File: config.mk
export PLATFORM = asap7
export DESIGN_NAME = instr_encoder_flat
export DESIGN_NICKNAME = d
export VERILOG_FILES = /design/src/rtl/isa_pkg.sv /design/src/rtl/instr_encoder_if.sv /design/src/rtl/instr_pack.sv /design/src/rtl/instr_encoder.sv /design/src/flat_wrapper.sv
export SDC_FILE = /design/constraint.sdc
export NUM_CORES = 1
export LEC_CHECK = 0
export BUFFER_PORTS_ARGS = -buffer_cell BUFx2_ASAP7_75t_R
export CORE_MARGIN = 0.5
export CORE_UTILIZATION = 55
export CORNER = BC
export CTS_CLUSTER_SIZE = 16
export DETAILED_ROUTE_END_ITERATION = 10
export PLACE_DENSITY = 0.94
export SKIP_CTS_REPAIR_TIMING = 1
export SLEW_MARGIN = 20
export SYNTH_ARGS = -nofsm -noshare
export SYNTH_HDL_FRONTEND = slang
export SYNTH_SLANG_ARGS = --single-unit
File: constraint.sdc
# times in ps, capacitances in fF
create_clock -name clk -period 330 [get_ports clk]
set_input_delay 49.5 -clock clk [delete_from_list [all_inputs] [get_ports clk]]
set_output_delay 49.5 -clock clk [all_outputs]
set_load 1 [all_outputs]
File: src/rtl/isa_pkg.sv
// Shared ISA definitions for the instruction encoder: opcodes, instruction
// types, program memory geometry and the encoder FSM state type.
package isa_pkg;

   localparam int PROG_DEPTH = 1024;
   localparam int PROG_AW    = 10;

   typedef enum logic [3:0] {
      LI, LD, ST, ADD, SUB, XOR, OR, AND, JMP, BEQ, BLT, BGT, LSL, LSR
   } opcode_e;

   typedef enum logic {
      ITYPE_RUN = 1'b0,
      ITYPE_PUT = 1'b1
   } itype_e;

   typedef enum logic [1:0] {
      S_IDLE, S_LOAD, S_DONE, S_ERR
   } state_e;

   typedef struct packed {
      logic       kind;
      logic [3:0] op;
      logic [7:0] field;
   } enc_req_t;

endpackage

File: src/rtl/instr_encoder_if.sv
// Request/write bus of the instruction encoder. The chk signal exists only
// when ENCODER_CHECKSUM_EN is defined.
interface instr_encoder_if;
   import isa_pkg::*;

   logic               start;
   logic               finish;
   logic               in_valid;
   logic               in_ready;
   logic               in_kind;
   logic [3:0]         in_op;
   logic [7:0]         in_field;
   logic               wr_en;
   logic [PROG_AW-1:0] wr_addr;
   logic [8:0]         wr_data;
   logic               busy;
   logic               done;
   logic               err;
   logic [PROG_AW:0]   count;
`ifdef ENCODER_CHECKSUM_EN
   logic [8:0]         chk;

   modport master (
      output start, finish, in_valid, in_kind, in_op, in_field,
      input  in_ready, wr_en, wr_addr, wr_data, busy, done, err, count, chk
   );
   modport slave (
      input  start, finish, in_valid, in_kind, in_op, in_field,
      output in_ready, wr_en, wr_addr, wr_data, busy, done, err, count, chk
   );
`else
   modport master (
      output start, finish, in_valid, in_kind, in_op, in_field,
      input  in_ready, wr_en, wr_addr, wr_data, busy, done, err, count
   );
   modport slave (
      input  start, finish, in_valid, in_kind, in_op, in_field,
      output in_ready, wr_en, wr_addr, wr_data, busy, done, err, count
   );
`endif
endinterface

File: src/rtl/instr_pack.sv
// Combinational instruction word packing and legality check.
module instr_pack
   import isa_pkg::*;
(
   input  enc_req_t   req,
   output logic [8:0] word,
   output logic       legal
);

   always_comb begin
      word  = '0;
      legal = 1'b0;
      if (req.kind == ITYPE_PUT) begin
         word  = {req.field, 1'b1};
         legal = 1'b1;
      end else begin
         // Run words carry only a 4-bit register index; a wider field is illegal.
         word  = {req.field[3:0], req.op, 1'b0};
         legal = (req.op <= LSR) && (req.field[7:4] == 4'd0);
      end
   end

endmodule

File: src/rtl/instr_encoder.sv
// Program loader: encodes requests into 9-bit words and streams them into
// instruction memory. Define ENCODER_CHECKSUM_EN to add the chk XOR output.
module instr_encoder
   import isa_pkg::*;
(
   input logic           clk,
   input logic           rst_n,
   instr_encoder_if.slave bus
);

   localparam logic [PROG_AW:0]   LAST_CNT  = (PROG_AW+1)'(PROG_DEPTH-1);
   localparam logic [PROG_AW-1:0] LAST_ADDR = PROG_AW'(PROG_DEPTH-1);

   state_e     state, nxt;
   enc_req_t   req;
   logic [8:0] word;
   logic       legal;
   logic       rdy, accept, wr_ok;

   assign req    = '{kind: bus.in_kind, op: bus.in_op, field: bus.in_field};
   assign accept = bus.in_valid && rdy;
   assign wr_ok  = accept && legal;

   instr_pack u_pack (
      .req   (req),
      .word  (word),
      .legal (legal)
   );

   always_ff @(posedge clk or negedge rst_n) begin
      if (!rst_n) state <= S_IDLE;
      else        state <= nxt;
   end

   always_comb begin
      nxt = state;
      if (bus.start)
         nxt = S_LOAD;
      else if (state == S_LOAD) begin
         if (bus.finish)
            nxt = S_DONE;
         else if (accept && !legal)
            nxt = S_ERR;
         else if (accept && bus.count == LAST_CNT)
            nxt = S_DONE;
      end
   end

   always_comb begin
      rdy      = (state == S_LOAD) && !bus.start && !bus.finish;
      bus.busy = (state == S_LOAD);
      bus.done = (state == S_DONE);
      bus.err  = (state == S_ERR);
   end

   assign bus.in_ready = rdy;

   // wr_addr is the write pointer: it shows the address during the write
   // cycle, then advances, holding at the last location instead of wrapping.
   always_ff @(posedge clk or negedge rst_n) begin
      if (!rst_n) begin
         bus.wr_en   <= 1'b0;
         bus.wr_data <= '0;
         bus.wr_addr <= '0;
         bus.count   <= '0;
      end else begin
         bus.wr_en <= wr_ok;
         if (wr_ok) bus.wr_data <= word;
         if (bus.start) begin
            bus.wr_addr <= '0;
            bus.count   <= '0;
         end else begin
            if (bus.wr_en && bus.wr_addr != LAST_ADDR)
               bus.wr_addr <= bus.wr_addr + PROG_AW'(1);
            if (wr_ok)
               bus.count <= bus.count + (PROG_AW+1)'(1);
         end
      end
   end

`ifdef ENCODER_CHECKSUM_EN
   always_ff @(posedge clk or negedge rst_n) begin
      if (!rst_n)        bus.chk <= '0;
      else if (bus.start) bus.chk <= '0;
      else if (wr_ok)    bus.chk <= bus.chk ^ word;
   end
`endif

endmodule
File: src/flat_wrapper.sv
// flat-port wrapper written by rule: the top's interface ports become plain ports
module instr_encoder_flat import isa_pkg::*;
  (clk, rst_n, bus_start, bus_finish, bus_in_valid, bus_in_kind, bus_in_op, bus_in_field, bus_in_ready, bus_wr_en, bus_wr_addr, bus_wr_data, bus_busy, bus_done, bus_err, bus_count);
  instr_encoder_if bus_i ();
  input logic clk;
  input logic rst_n;
  input wire logic [$bits(bus_i.start)-1:0] bus_start;
  input wire logic [$bits(bus_i.finish)-1:0] bus_finish;
  input wire logic [$bits(bus_i.in_valid)-1:0] bus_in_valid;
  input wire logic [$bits(bus_i.in_kind)-1:0] bus_in_kind;
  input wire logic [$bits(bus_i.in_op)-1:0] bus_in_op;
  input wire logic [$bits(bus_i.in_field)-1:0] bus_in_field;
  output wire logic [$bits(bus_i.in_ready)-1:0] bus_in_ready;
  output wire logic [$bits(bus_i.wr_en)-1:0] bus_wr_en;
  output wire logic [$bits(bus_i.wr_addr)-1:0] bus_wr_addr;
  output wire logic [$bits(bus_i.wr_data)-1:0] bus_wr_data;
  output wire logic [$bits(bus_i.busy)-1:0] bus_busy;
  output wire logic [$bits(bus_i.done)-1:0] bus_done;
  output wire logic [$bits(bus_i.err)-1:0] bus_err;
  output wire logic [$bits(bus_i.count)-1:0] bus_count;
  assign bus_i.start = bus_start;
  assign bus_i.finish = bus_finish;
  assign bus_i.in_valid = bus_in_valid;
  assign bus_i.in_kind = bus_in_kind;
  assign bus_i.in_op = bus_in_op;
  assign bus_i.in_field = bus_in_field;
  assign bus_in_ready = bus_i.in_ready;
  assign bus_wr_en = bus_i.wr_en;
  assign bus_wr_addr = bus_i.wr_addr;
  assign bus_wr_data = bus_i.wr_data;
  assign bus_busy = bus_i.busy;
  assign bus_done = bus_i.done;
  assign bus_err = bus_i.err;
  assign bus_count = bus_i.count;
  instr_encoder u_core (.clk(clk), .rst_n(rst_n), .bus(bus_i));
endmodule
---- After elaboration in Yosys (flattened, before gate mapping) ----
Index checks and enable logic that the tools add are counted.
storage, ports and cells
  register bits ........................... 33
  input bits .............................. 18
  output and inout port bits .............. 35
  logic and storage cells ................. 41
cells by class
  $add $sub $neg .......................... 2
  $lt $le $gt $ge ......................... 1
  eq/ne operators ......................... 5
  muxes and demuxes ....................... 11
  reduce and logical (&&, ||, !) cells .... 17
operators by type and width
  operator                 count
  $mux W11                 2
  $mux W10                 2
  $add A11 B1 Y11 const B  1
  $eq A11 B10 Y1 const B   1
  $add A10 B1 Y10 const B  1
  $mux W2                  5
  $ne A10 B10 Y1 const B   1
  $mux W9                  1
  $logic_and A1 B1 Y1      8
  $reduce_bool A2 Y1       3
  $eq A2 B2 Y1 const B     2
  $le A4 B4 Y1 const B     1
  $logic_not A4 Y1         1
  $reduce_bool A4 Y1       1
  $logic_not A1 Y1         3
  $eq A2 B1 Y1 const B     1
  $reduce_and A2 Y1        1
  $mux W1                  1

---- Depth between registers and ports, before layout ----
Gate-level depths: netlist (run 1).
  word-level depth ........................ 10
  gate-level depth with buffers ........... 7
  mapped depth without buffers ............ 6

---- Hierarchy ----
A second synthesis (run 1) with hierarchy kept.
unflattened totals
  cell total of the unflattened synthesis .. 214
  area total of the unflattened synthesis .. 28.271 um^2
by module, submodules not included
  module         instances  cells each  area an instance (um^2)  seq. area each (um^2)
  instr_encoder  1          192         26.157                   12.510
  instr_pack     1          22          2.114                    0.000

---- Worst setup path after synthesis (run 1) ----
No wires, ideal clock.
  path type ............................... input port to flip-flop
  start ................................... input port bus_start
  end ..................................... register u_core.bus.count[1] (netlist name)
  setup time .............................. 14.8 ps
  arrival time ............................ 188.4 ps
  required time ........................... 315.2 ps
  path slack .............................. 126.7 ps
  stages on the path ...................... 7
  buffers on the path ..................... 2
  cell sequence ........................... BUFx6f -> OR5x1 -> OR3x2 -> INVx3 -> BUFx6f -> AO21x1 -> AND3x2
between the ends
  cells in the longest elaborated chain, start to end .. 6
  elaborated cells between the ends (all ways) .. 7
  classes of those cells .................. mux (1); reduce/logical (6)
RTL lines
  element                           RTL line             source
  start: declaration                flat_wrapper.sv:7    input wire logic [$bits(bus_i.start)-1:0] bus_start;
  $logic_not A1 Y1                  instr_encoder.sv:50  rdy = (state == S_LOAD) && !bus.start && !bus.finish;
  $logic_and A1 B1 Y1 (2 in a row)  instr_encoder.sv:50
  $logic_and A1 B1 Y1               instr_encoder.sv:21  assign accept = bus.in_valid && rdy;
  $logic_and A1 B1 Y1               instr_encoder.sv:22  assign wr_ok = accept && legal;
  via u_core.wr_ok                  instr_encoder.sv:18  logic rdy, accept, wr_ok;
  $reduce_bool A2 Y1 (no line)      --
The timed path passes the listed nets, and every way through them passes these cells.
A chain may end at the register's enable or synchronous reset.

---- Worst setup path after layout (run 1) ----
  start ................................... register u_core.state[1]
  end ..................................... register u_core.bus.count[3] (netlist name)
between the ends
  cells in the longest elaborated chain, start to end .. 6
RTL lines
  element                           RTL line             source
  start: declaration                instr_encoder.sv:14  state_e state, nxt;
  start signal: assignment          instr_encoder.sv:32  else state <= nxt;
  $eq A2 B1 Y1                      instr_encoder.sv:50
  $logic_and A1 B1 Y1 (2 in a row)  instr_encoder.sv:50
  $logic_and A1 B1 Y1               instr_encoder.sv:21
  $logic_and A1 B1 Y1               instr_encoder.sv:22
  $reduce_bool A2 Y1 (no line)      --
No other way between the ends.

==> flow_metrics.env, run 1 <==
export IMPL_drive_gt1_frac=0.3356
export IMPL_yosysTopAreaCell="DFFASRHQNx1"
export IMPL_avgSynthCellArea_sq_um=0.1335
export IMPL_grt_pass1_vias=1953
export IMPL_setup_viol=0
export IMPL_yosysTopAreaCellShare=0.4593
export IMPL_areaGrowthSynthToFinish_pct=24.47
export IMPL_syn_area_sq_um=27.24
export IMPL_clk_path_buf_depth=2
export IMPL_yosysMostFrequentCell="INVx1"
export IMPL_grt_max_degree=34
export IMPL_period_share=0.7144
export IMPL_fin_ws_ps=94.23
export IMPL_die_w_um=8.036
export IMPL_ys_flop_type="DFFASRHQNx1"
export IMPL_grt_pass1_wl_um=815
export IMPL_clock_sinks=33
export IMPL_stdcell_count=339
export IMPL_fin_skew_ps=3.877
export IMPL_port_buffers=52
export IMPL_synth_cell_types=30
export IMPL_total_leakage_power_nw=16.33
export IMPL_synth_seq_cells=33
export IMPL_row_count=25
export IMPL_arrival_ps=260
export IMPL_grt_overflow_total=0
export IMPL_synthArstFlopShare=1.000
export IMPL_wirelength_um=482
export IMPL_num_io_pins=53
export IMPL_start_util=0.5792
export IMPL_cts_made_buffers=5
export IMPL_ys_top_cells_by_count="INVx1 (42), DFFASRHQNx1 (33), NAND2x1 (14)"
export IMPL_tritoncts="built"
export IMPL_min_period_ps=235.8
export IMPL_synth_seq_area_share=0.4593
export IMPL_worst_slew_pin_slew_ps=109.8
export IMPL_slew_limit_headroom=0.6568
export IMPL_hold_class="in2async"
export IMPL_grt_usage=0.09694
export IMPL_num_antenna_cells=0
export IMPL_ir_drop_v=0.001952
export IMPL_ant_nets=0
export IMPL_cts_root_buffer="BUFx2"
export IMPL_fmax_mhz=4241
export IMPL_rsz0062_at_grt="no"
export IMPL_status="finished clean"
export IMPL_yosys_top_cells_area="DFFASRHQNx1 (46%), INVx1 (6.7%), NAND2x1 (4.5%), OR3x1 (4.2%), AOI21x1 (3.4%)"
export IMPL_drt_first_iter_violations=35
export IMPL_clkSlewWorstSetupHoldPaths_ps=24
export IMPL_drv_slew=0
export IMPL_floorplan_die_area_sq_um=64.58
export IMPL_path_max_fanout=16
export IMPL_clk_latency_ps=38
export IMPL_wl_m4_um=55
export IMPL_wl_m3_um=231
export IMPL_nets=306
export IMPL_hpwlAfterDp_um=375.2
export IMPL_maxCapViolCount=0
export IMPL_cp_end_kind="register"
export IMPL_ys_warn_count=1
export IMPL_gp_congestion=0.5300
export IMPL_firstDrtPassIters=3
export IMPL_path_class="reg2reg"
export IMPL_routedWlPerCell_um=1.422
export IMPL_worstSetupStartpointType="register"
export IMPL_core_area_sq_um=47.02
export IMPL_fin_setup_tns_ps=0
export IMPL_vias=2059
export IMPL_cellPowerDensity_nw_per_um2=8279
export IMPL_die_h_um=8.036
export IMPL_post_place_ws_ps=83.60
export IMPL_hold_viol_final=0
export IMPL_syn_instance_count=204
export IMPL_route_layer_m2_wl_um=168
export IMPL_cp_data_required_time_ps=354
export IMPL_placedCellCount=331
export IMPL_htree_levels=2
export IMPL_drc_errors=0
export IMPL_routed_via_density=6.074
[kinds of logic (layout without fill, tap and decap cells)]
group / after synthesis / count (layout) / synth area share
AOI/OAI and AO/OA: 37 / 37 / 0.1510
buffers and inverters: 51 / 104 / 0.09690
xor gates and xnor gates: 4 / 4 / 0.02355
and+or+nand+nor: 78 / 78 / 0.2677
DFF: 33 / 33 / 0.4593
other: 1 / 33 / 0.001606
[registers in the layout, summed over array words and instances (netlist names)]
register            cells
u_core.bus.count       11
u_core.bus.wr_en        1
u_core.state            2
u_core.bus.wr_addr     10
u_core.bus.wr_data      9
[path summary, 6_finish.rpt]
| path | cells past startpoint | endpoint | slack (ps) | startpoint |
|---|---|---|---|---|
| worst max-delay path | 6 | u_core.bus.count[3] | 94 | u_core.state[1] |
| worst min-delay path | 1 | u_core.bus.wr_data[0] | 23 | rst_n |
| worst max register to register | 6 | u_core.bus.count[3] | 94 | u_core.state[1] |
| worst min register to register | 1 | u_core.bus.wr_data[1] | 40 | u_core.bus.wr_data[1] |
| max in group asynchronous | 1 | u_core.bus.count[5] | 280 | rst_n |
| min in group clk | 2 | u_core.bus.wr_data[0] | 29 | bus_in_valid |
[report_power, final]
part / total, mW / switching [mW] / internal (mW) / leakage [nW]
registers: 0.130 / 0.0111 / 0.119 / 3.53
clock network: 0.0894 / 0.0501 / 0.0394 / 0.462
logic: 0.0610 / 0.0318 / 0.0292 / 12.3
total: 0.281 / 0.0930 / 0.188 / 16.3
[routing by layer]
layer / share of wire / track usage / up-vias
M6: 0 / 0 / 0
M3: 0.48 / 0.1840 / 149
M7: 0 / 0 / -
M4: 0.11 / 0.02713 / 39
M1: - / - / 810
M2: 0.35 / 0.2160 / 1061
M5: 0.054 / 0.05162 / 0
[final cells by class]
class                           count  area (sq um)
Tie cell                           33         1.443
Clock inverter                      1       0.07290
Inverter                           44         1.968
Tap cell                           50         1.458
Timing Repair Buffer               52         3.791
Fill cell                         239         13.12
Sequential cell                    33         12.51
Clock buffer                        7        0.6124
Multi-Input combinational cell    119         12.04
[critical path: stages (launching register included)]
cell and delay, ps:
DFFASRHQNx1 58, INVx1 15, OR5x1 34, OR3x2 47, INVx3 26, AND4x2 29
AO21x1 12
[placed cells by master, fill, tap and decap left out]
cell type,n
AND2x2,9
AND3x1,10
AND3x2,3
AND4x1,4
AND4x2,1
AND5x1,1
AO21x1,7
AO32x1,2
AOI21x1,8
BUFx2,58
BUFx8,1
DFFASRHQNx1,33
INVx1,42
INVx2,1
INVx3,2
NAND2x1,14
NOR2x1,8
NOR3x1,1
OA211x2,7
OA21x2,7
OA31x2,1
OAI21x1,5
OR2x2,2
OR3x1,13
OR3x2,1
OR4x1,7
OR5x1,4
TIEHIx1,33
XNOR2x2,4
[stage by stage]
step | hold WS, ps | power [mW] | utilization | cell area (sq um)
3_3_place_gp | 39.57 | 0.1940 | 0.7064 | 33.21
5_1_grt | 23.80 | 0.2905 | 0.7209 | 33.90
4_1_cts | 26.92 | 0.2819 | 0.7209 | 33.90
2_1_floorplan | 32.60 | 0.1674 | - | 28.64
3_5_place_dp | 39.73 | 0.1948 | 0.7064 | 33.21
6_report | 23.17 | 0.2806 | 0.7209 | 33.90
Power figures use the tool's default switching activity.
==> run 2: changes to the inputs <==
--- a/config.mk
+++ b/config.mk
@@ -7,11 +7,11 @@
 export LEC_CHECK = 0
 export BUFFER_PORTS_ARGS = -buffer_cell BUFx2_ASAP7_75t_R
 export CORE_MARGIN = 0.5
-export CORE_UTILIZATION = 55
+export CORE_UTILIZATION = 54
 export CORNER = BC
 export CTS_CLUSTER_SIZE = 16
 export DETAILED_ROUTE_END_ITERATION = 10
-export PLACE_DENSITY = 0.94
+export PLACE_DENSITY = 0.92
 export SKIP_CTS_REPAIR_TIMING = 1
 export SLEW_MARGIN = 20
 export SYNTH_ARGS = -nofsm -noshare
==> constraint.sdc (replaced) <==
# times in ps, capacitances in fF
create_clock -name clk -period 231 [get_ports clk]
set_input_delay 34.65 -clock clk [delete_from_list [all_inputs] [get_ports clk]]
set_output_delay 34.65 -clock clk [all_outputs]
set_load 1 [all_outputs]
==> flow_metrics.env, run 2 (synthesis gave the netlist of run 1 again) <==
export IMPL_status="finished clean"
export IMPL_grt_pass1_wl_um=857
export IMPL_cellPowerDensity_nw_per_um2=12840
export IMPL_drive_gt1_frac=0.3447
export IMPL_clk_latency_ps=38
export IMPL_grt_overflow_total=0
export IMPL_cp_data_required_time_ps=266
export IMPL_fillers=284
export IMPL_num_antenna_cells=0
export IMPL_path_max_fanout=5
export IMPL_vias=2084
export IMPL_port_buffers=52
export IMPL_worstSetupStartpointType="register"
export IMPL_nets=310
export IMPL_core_area_sq_um=49.28
export IMPL_worst_slew_pin_slew_ps=106.1
export IMPL_drt_first_iter_violations=29
export IMPL_maxCapViolCount=0
export IMPL_grt_pass1_vias=1999
export IMPL_fin_setup_tns_ps=0
export IMPL_floorplan_die_area_sq_um=65.63
export IMPL_wirelength_um=507
export IMPL_cts_made_buffers=5
export IMPL_routed_via_density=6.041
export IMPL_htree_levels=2
export IMPL_design_area_sq_um=34.54
export IMPL_placedCellCount=337
export IMPL_grt_max_degree=34
export IMPL_die_h_um=8.101
export IMPL_path_class="reg2reg"
export IMPL_hold_class="in2async"
export IMPL_ant_nets=0
export IMPL_layout_common_cells="BUFx2 (57), INVx1 (42), DFFASRHQNx1 (33), TIEHIx1 (33), NAND2x1 (14)"
export IMPL_clk_path_buf_depth=2
export IMPL_ir_drop_v=0.002709
export IMPL_fin_skew_ps=3.440
export IMPL_drv_slew=0
export IMPL_fmax_mhz=4839
export IMPL_setup_viol=0
export IMPL_start_util=0.5527
export IMPL_tritoncts="built"
export IMPL_routedWlPerCell_um=1.470
export IMPL_hold_viol_final=0
export IMPL_layout_commonest_cell="BUFx2"
export IMPL_largest_reg_flops=11
export IMPL_areaGrowthSynthToFinish_pct=26.82
export IMPL_slew_limit_headroom=0.6683
export IMPL_die_w_um=8.101
export IMPL_clkSlewWorstSetupHoldPaths_ps=25
export IMPL_hpwlAfterDp_um=395.3
export IMPL_largestRegisters="u_core.bus.count (11), u_core.bus.wr_addr (10), u_core.bus.wr_data (9)"
export IMPL_place_area_sq_um=33.62
export IMPL_firstDrtPassIters=3
export IMPL_grt_usage=0.1014
export IMPL_total_leakage_power_nw=17.06
export IMPL_cts_root_buffer="BUFx2"
export IMPL_drc_errors=0
export IMPL_num_io_pins=53
export IMPL_regMostFlops="u_core.bus.count"
export IMPL_period_share=0.8946
export IMPL_cp_end_kind="register"
export IMPL_stdcell_count=345
export IMPL_min_period_ps=206.7
export IMPL_gp_congestion=0.5349
export IMPL_clock_sinks=33
export IMPL_rsz0062_at_grt="no"
export IMPL_arrival_ps=242
export IMPL_row_count=26
[run 2: changes by cell type in the layout (fill, tap and decap cells not counted)]
cell    delta
BUFx3      +4
BUFx8      -1
BUFx12     +2
INVx3      -1
BUFx2      -1
INVx4      +1
[run 2: where the power goes]
group	internal [mW]	leakage, nW	switching, mW	total (mW)
combinational	0.0429	12.8	0.0473	0.0902
clock	0.0902	0.739	0.0785	0.169
sequential	0.170	3.53	0.0145	0.185
total	0.303	17.1	0.140	0.444
[run 2: area by class of cell]
cell class / instances / area [sq um] / area share
clock buffers: 7 / 0.8311 / 0.02406
clock inverters: 1 / 0.08748 / 0.002533
inverters: 44 / 1.968 / 0.05699
multi-input cells: 119 / 12.04 / 0.3487
flip-flops and latches: 33 / 12.51 / 0.3622
well taps: 52 / 1.516 / 0.04390
tie cells: 33 / 1.443 / 0.04179
repair buffers: 56 / 4.141 / 0.1199
[run 2: final timing paths]
check / from / to / slack (ps) / cells after the start
max: u_core.bus.count[0] / u_core.bus.count[9] / 24 / 5
min: rst_n / u_core.bus.wr_addr[1] / 9 / 1
max reg2reg: u_core.bus.count[0] / u_core.bus.count[9] / 24 / 5
min reg2reg: u_core.bus.wr_data[5] / u_core.bus.wr_data[5] / 39 / 1
max in group asynchronous: rst_n / u_core.state[0] / 198 / 1
min in group clk: bus_in_valid / u_core.bus.wr_data[0] / 11 / 2
[run 2: through the flow]
step	hold WS [ps]	power, mW	setup slack (ps)	util
floorplan	17.75	0.2391	30.48	-
global placement	39.05	0.2786	32.10	0.6822
detailed placement	39.29	0.2801	29.87	0.6822
CTS	10.49	0.4445	25.67	0.7009
global route	9.092	0.4561	21.06	0.7009
finish	9.276	0.4435	24.34	0.7009
[run 2: layer usage]
layer | global-route usage | wire [um] | vias up
M1 | - | - | 818
M2 | 0.2162 | 174 | 1101
M3 | 0.2130 | 269 | 132
M4 | 0.03133 | 43 | 33
M5 | 0.03412 | 19 | 0
M6 | 0 | 0 | 0
M7 | 0 | 0 | -
[run 2: worst max-delay path, stage by stage (launching register included)]
cell         delay [ps]
DFFASRHQNx1          56
OR5x1                40
OR2x2                22
OR4x1                37
OR5x1                34
AND3x2               13
==> run 3: changes to the inputs <==
--- a/config.mk
+++ b/config.mk
@@ -6,7 +6,7 @@
 export NUM_CORES = 1
 export LEC_CHECK = 0
 export BUFFER_PORTS_ARGS = -buffer_cell BUFx2_ASAP7_75t_R
-export CORE_MARGIN = 0.5
+export CORE_MARGIN = 2
 export CORE_UTILIZATION = 54
 export CORNER = BC
 export CTS_CLUSTER_SIZE = 16
==> flow_metrics.env, run 3 (synthesis gave the netlist of run 1 again) <==
export IMPL_rsz0062_at_grt="no"
export IMPL_core_area_sq_um=47.39
export IMPL_fillers=245
export IMPL_regMostFlops="u_core.bus.count"
export IMPL_slew_limit_headroom=0.6695
export IMPL_die_h_um=11.10
export IMPL_layout_common_cells="BUFx2 (58), INVx1 (42), DFFASRHQNx1 (33), TIEHIx1 (33), NAND2x1 (14)"
export IMPL_clock_sinks=33
export IMPL_arrival_ps=243
export IMPL_whs_ps=11.84
export IMPL_areaGrowthSynthToFinish_pct=26.55
export IMPL_hold_class="in2async"
export IMPL_status="finished clean"
export IMPL_cp_data_required_time_ps=266
export IMPL_drv_slew=0
export IMPL_maxCapViolCount=0
export IMPL_clk_path_buf_depth=2
export IMPL_ant_nets=0
export IMPL_fmax_mhz=4815
export IMPL_setup_viol=0
export IMPL_hold_viol_final=0
export IMPL_layout_commonest_cell="BUFx2"
export IMPL_largestRegisters="u_core.bus.count (11), u_core.bus.wr_addr (10), u_core.bus.wr_data (9)"
export IMPL_routedWlPerCell_um=1.741
export IMPL_grt_usage=0.05978
export IMPL_multi_input_area_sq_um=12.04
export IMPL_hpwlAfterDp_um=480.2
export IMPL_grt_pass1_vias=2092
export IMPL_num_io_pins=53
export IMPL_nets=310
export IMPL_regArea_sq_um=12.51
export IMPL_path_max_fanout=5
export IMPL_die_w_um=11.10
export IMPL_cellPowerDensity_nw_per_um2=12810
export IMPL_gp_congestion=0.5693
export IMPL_power_mw=0.4415
export IMPL_worstSetupStartpointType="register"
export IMPL_drive_gt1_frac=0.3447
export IMPL_cts_made_buffers=5
export IMPL_total_leakage_power_nw=17.04
export IMPL_period_share=0.8991
export IMPL_routed_via_density=6.277
export IMPL_start_util=0.5748
export IMPL_grt_overflow_total=0
export IMPL_worst_slew_pin_slew_ps=105.8
export IMPL_fin_util=0.7274
export IMPL_num_antenna_cells=0
export IMPL_path_class="reg2reg"
export IMPL_clkSlewWorstSetupHoldPaths_ps=23
export IMPL_floorplan_die_area_sq_um=123.2
export IMPL_row_count=25
export IMPL_fin_skew_ps=3.259
export IMPL_largest_reg_flops=11
export IMPL_fin_setup_tns_ps=0
export IMPL_firstDrtPassIters=2
export IMPL_port_buffers=52
export IMPL_cts_root_buffer="BUFx2"
export IMPL_htree_levels=2
export IMPL_cp_end_kind="register"
export IMPL_drt_first_iter_violations=71
export IMPL_grt_max_degree=34
export IMPL_min_period_ps=207.7
export IMPL_ir_drop_v=0.003495
export IMPL_tritoncts="built"
export IMPL_wirelength_um=597
export IMPL_drc_errors=0
export IMPL_vias=2153
export IMPL_clk_latency_ps=38
export IMPL_grt_pass1_wl_um=959
run 3: cell type report:
type,count,share of cell area
Clock buffer,8,0.02623
Multi-Input combinational cell,119,0.3494
Timing Repair Buffer,56,0.1201
Tie cell,33,0.04188
Sequential cell,33,0.3629
Inverter,44,0.05711
Tap cell,50,0.04230
run 3: final timing paths:
| check | to | depth (start not counted) | from | slack (ps) |
|---|---|---|---|---|
| worst max-delay path | u_core.bus.count[9] | 5 | u_core.bus.count[1] | 23 |
| worst min-delay path | u_core.bus.wr_addr[5] | 1 | rst_n | 12 |
| worst max register to register | u_core.bus.count[9] | 5 | u_core.bus.count[1] | 23 |
| worst min register to register | u_core.bus.wr_data[7] | 1 | u_core.bus.wr_data[7] | 40 |
| max in group asynchronous | u_core.bus.count[0] | 1 | rst_n | 197 |
| min in group clk | u_core.bus.wr_data[0] | 2 | bus_in_valid | 13 |
run 3: worst max-delay path: stages (launching register included):
cell	delay [ps]
DFFASRHQNx1	54
OR5x1	42
OR2x2	22
OR4x1	37
OR5x1	35
AND3x2	14
run 3: where the power goes:
| part | switching (mW) | total, mW | internal [mW] |
|---|---|---|---|
| Clock | 0.0727 | 0.165 | 0.0928 |
| Sequential | 0.0149 | 0.185 | 0.170 |
| Combinational | 0.0480 | 0.0910 | 0.0430 |
| Total | 0.136 | 0.441 | 0.306 |
run 3: routing by layer:
layer / vias to the layer above / global-route usage / wire [um] / part of all wire
M2: 1131 / 0.1110 / 186 / 0.31
M6: 0 / 0 / 0 / 0
M5: 0 / 0.02280 / 30 / 0.050
M4: 34 / 0.03066 / 75 / 0.13
M7: - / 0 / 0 / 0
M1: 818 / - / - / -
M3: 170 / 0.1261 / 304 / 0.51
run 3: through the flow:
stage	cell area [sq um]	setup WS, ps	instances
final	34.47	23.31	343
after global routing	34.47	21.17	343
after CTS	34.47	25.53	343
after detailed placement	33.56	28.40	335
after global placement	33.56	32.59	335
after floorplan	28.64	30.48	236
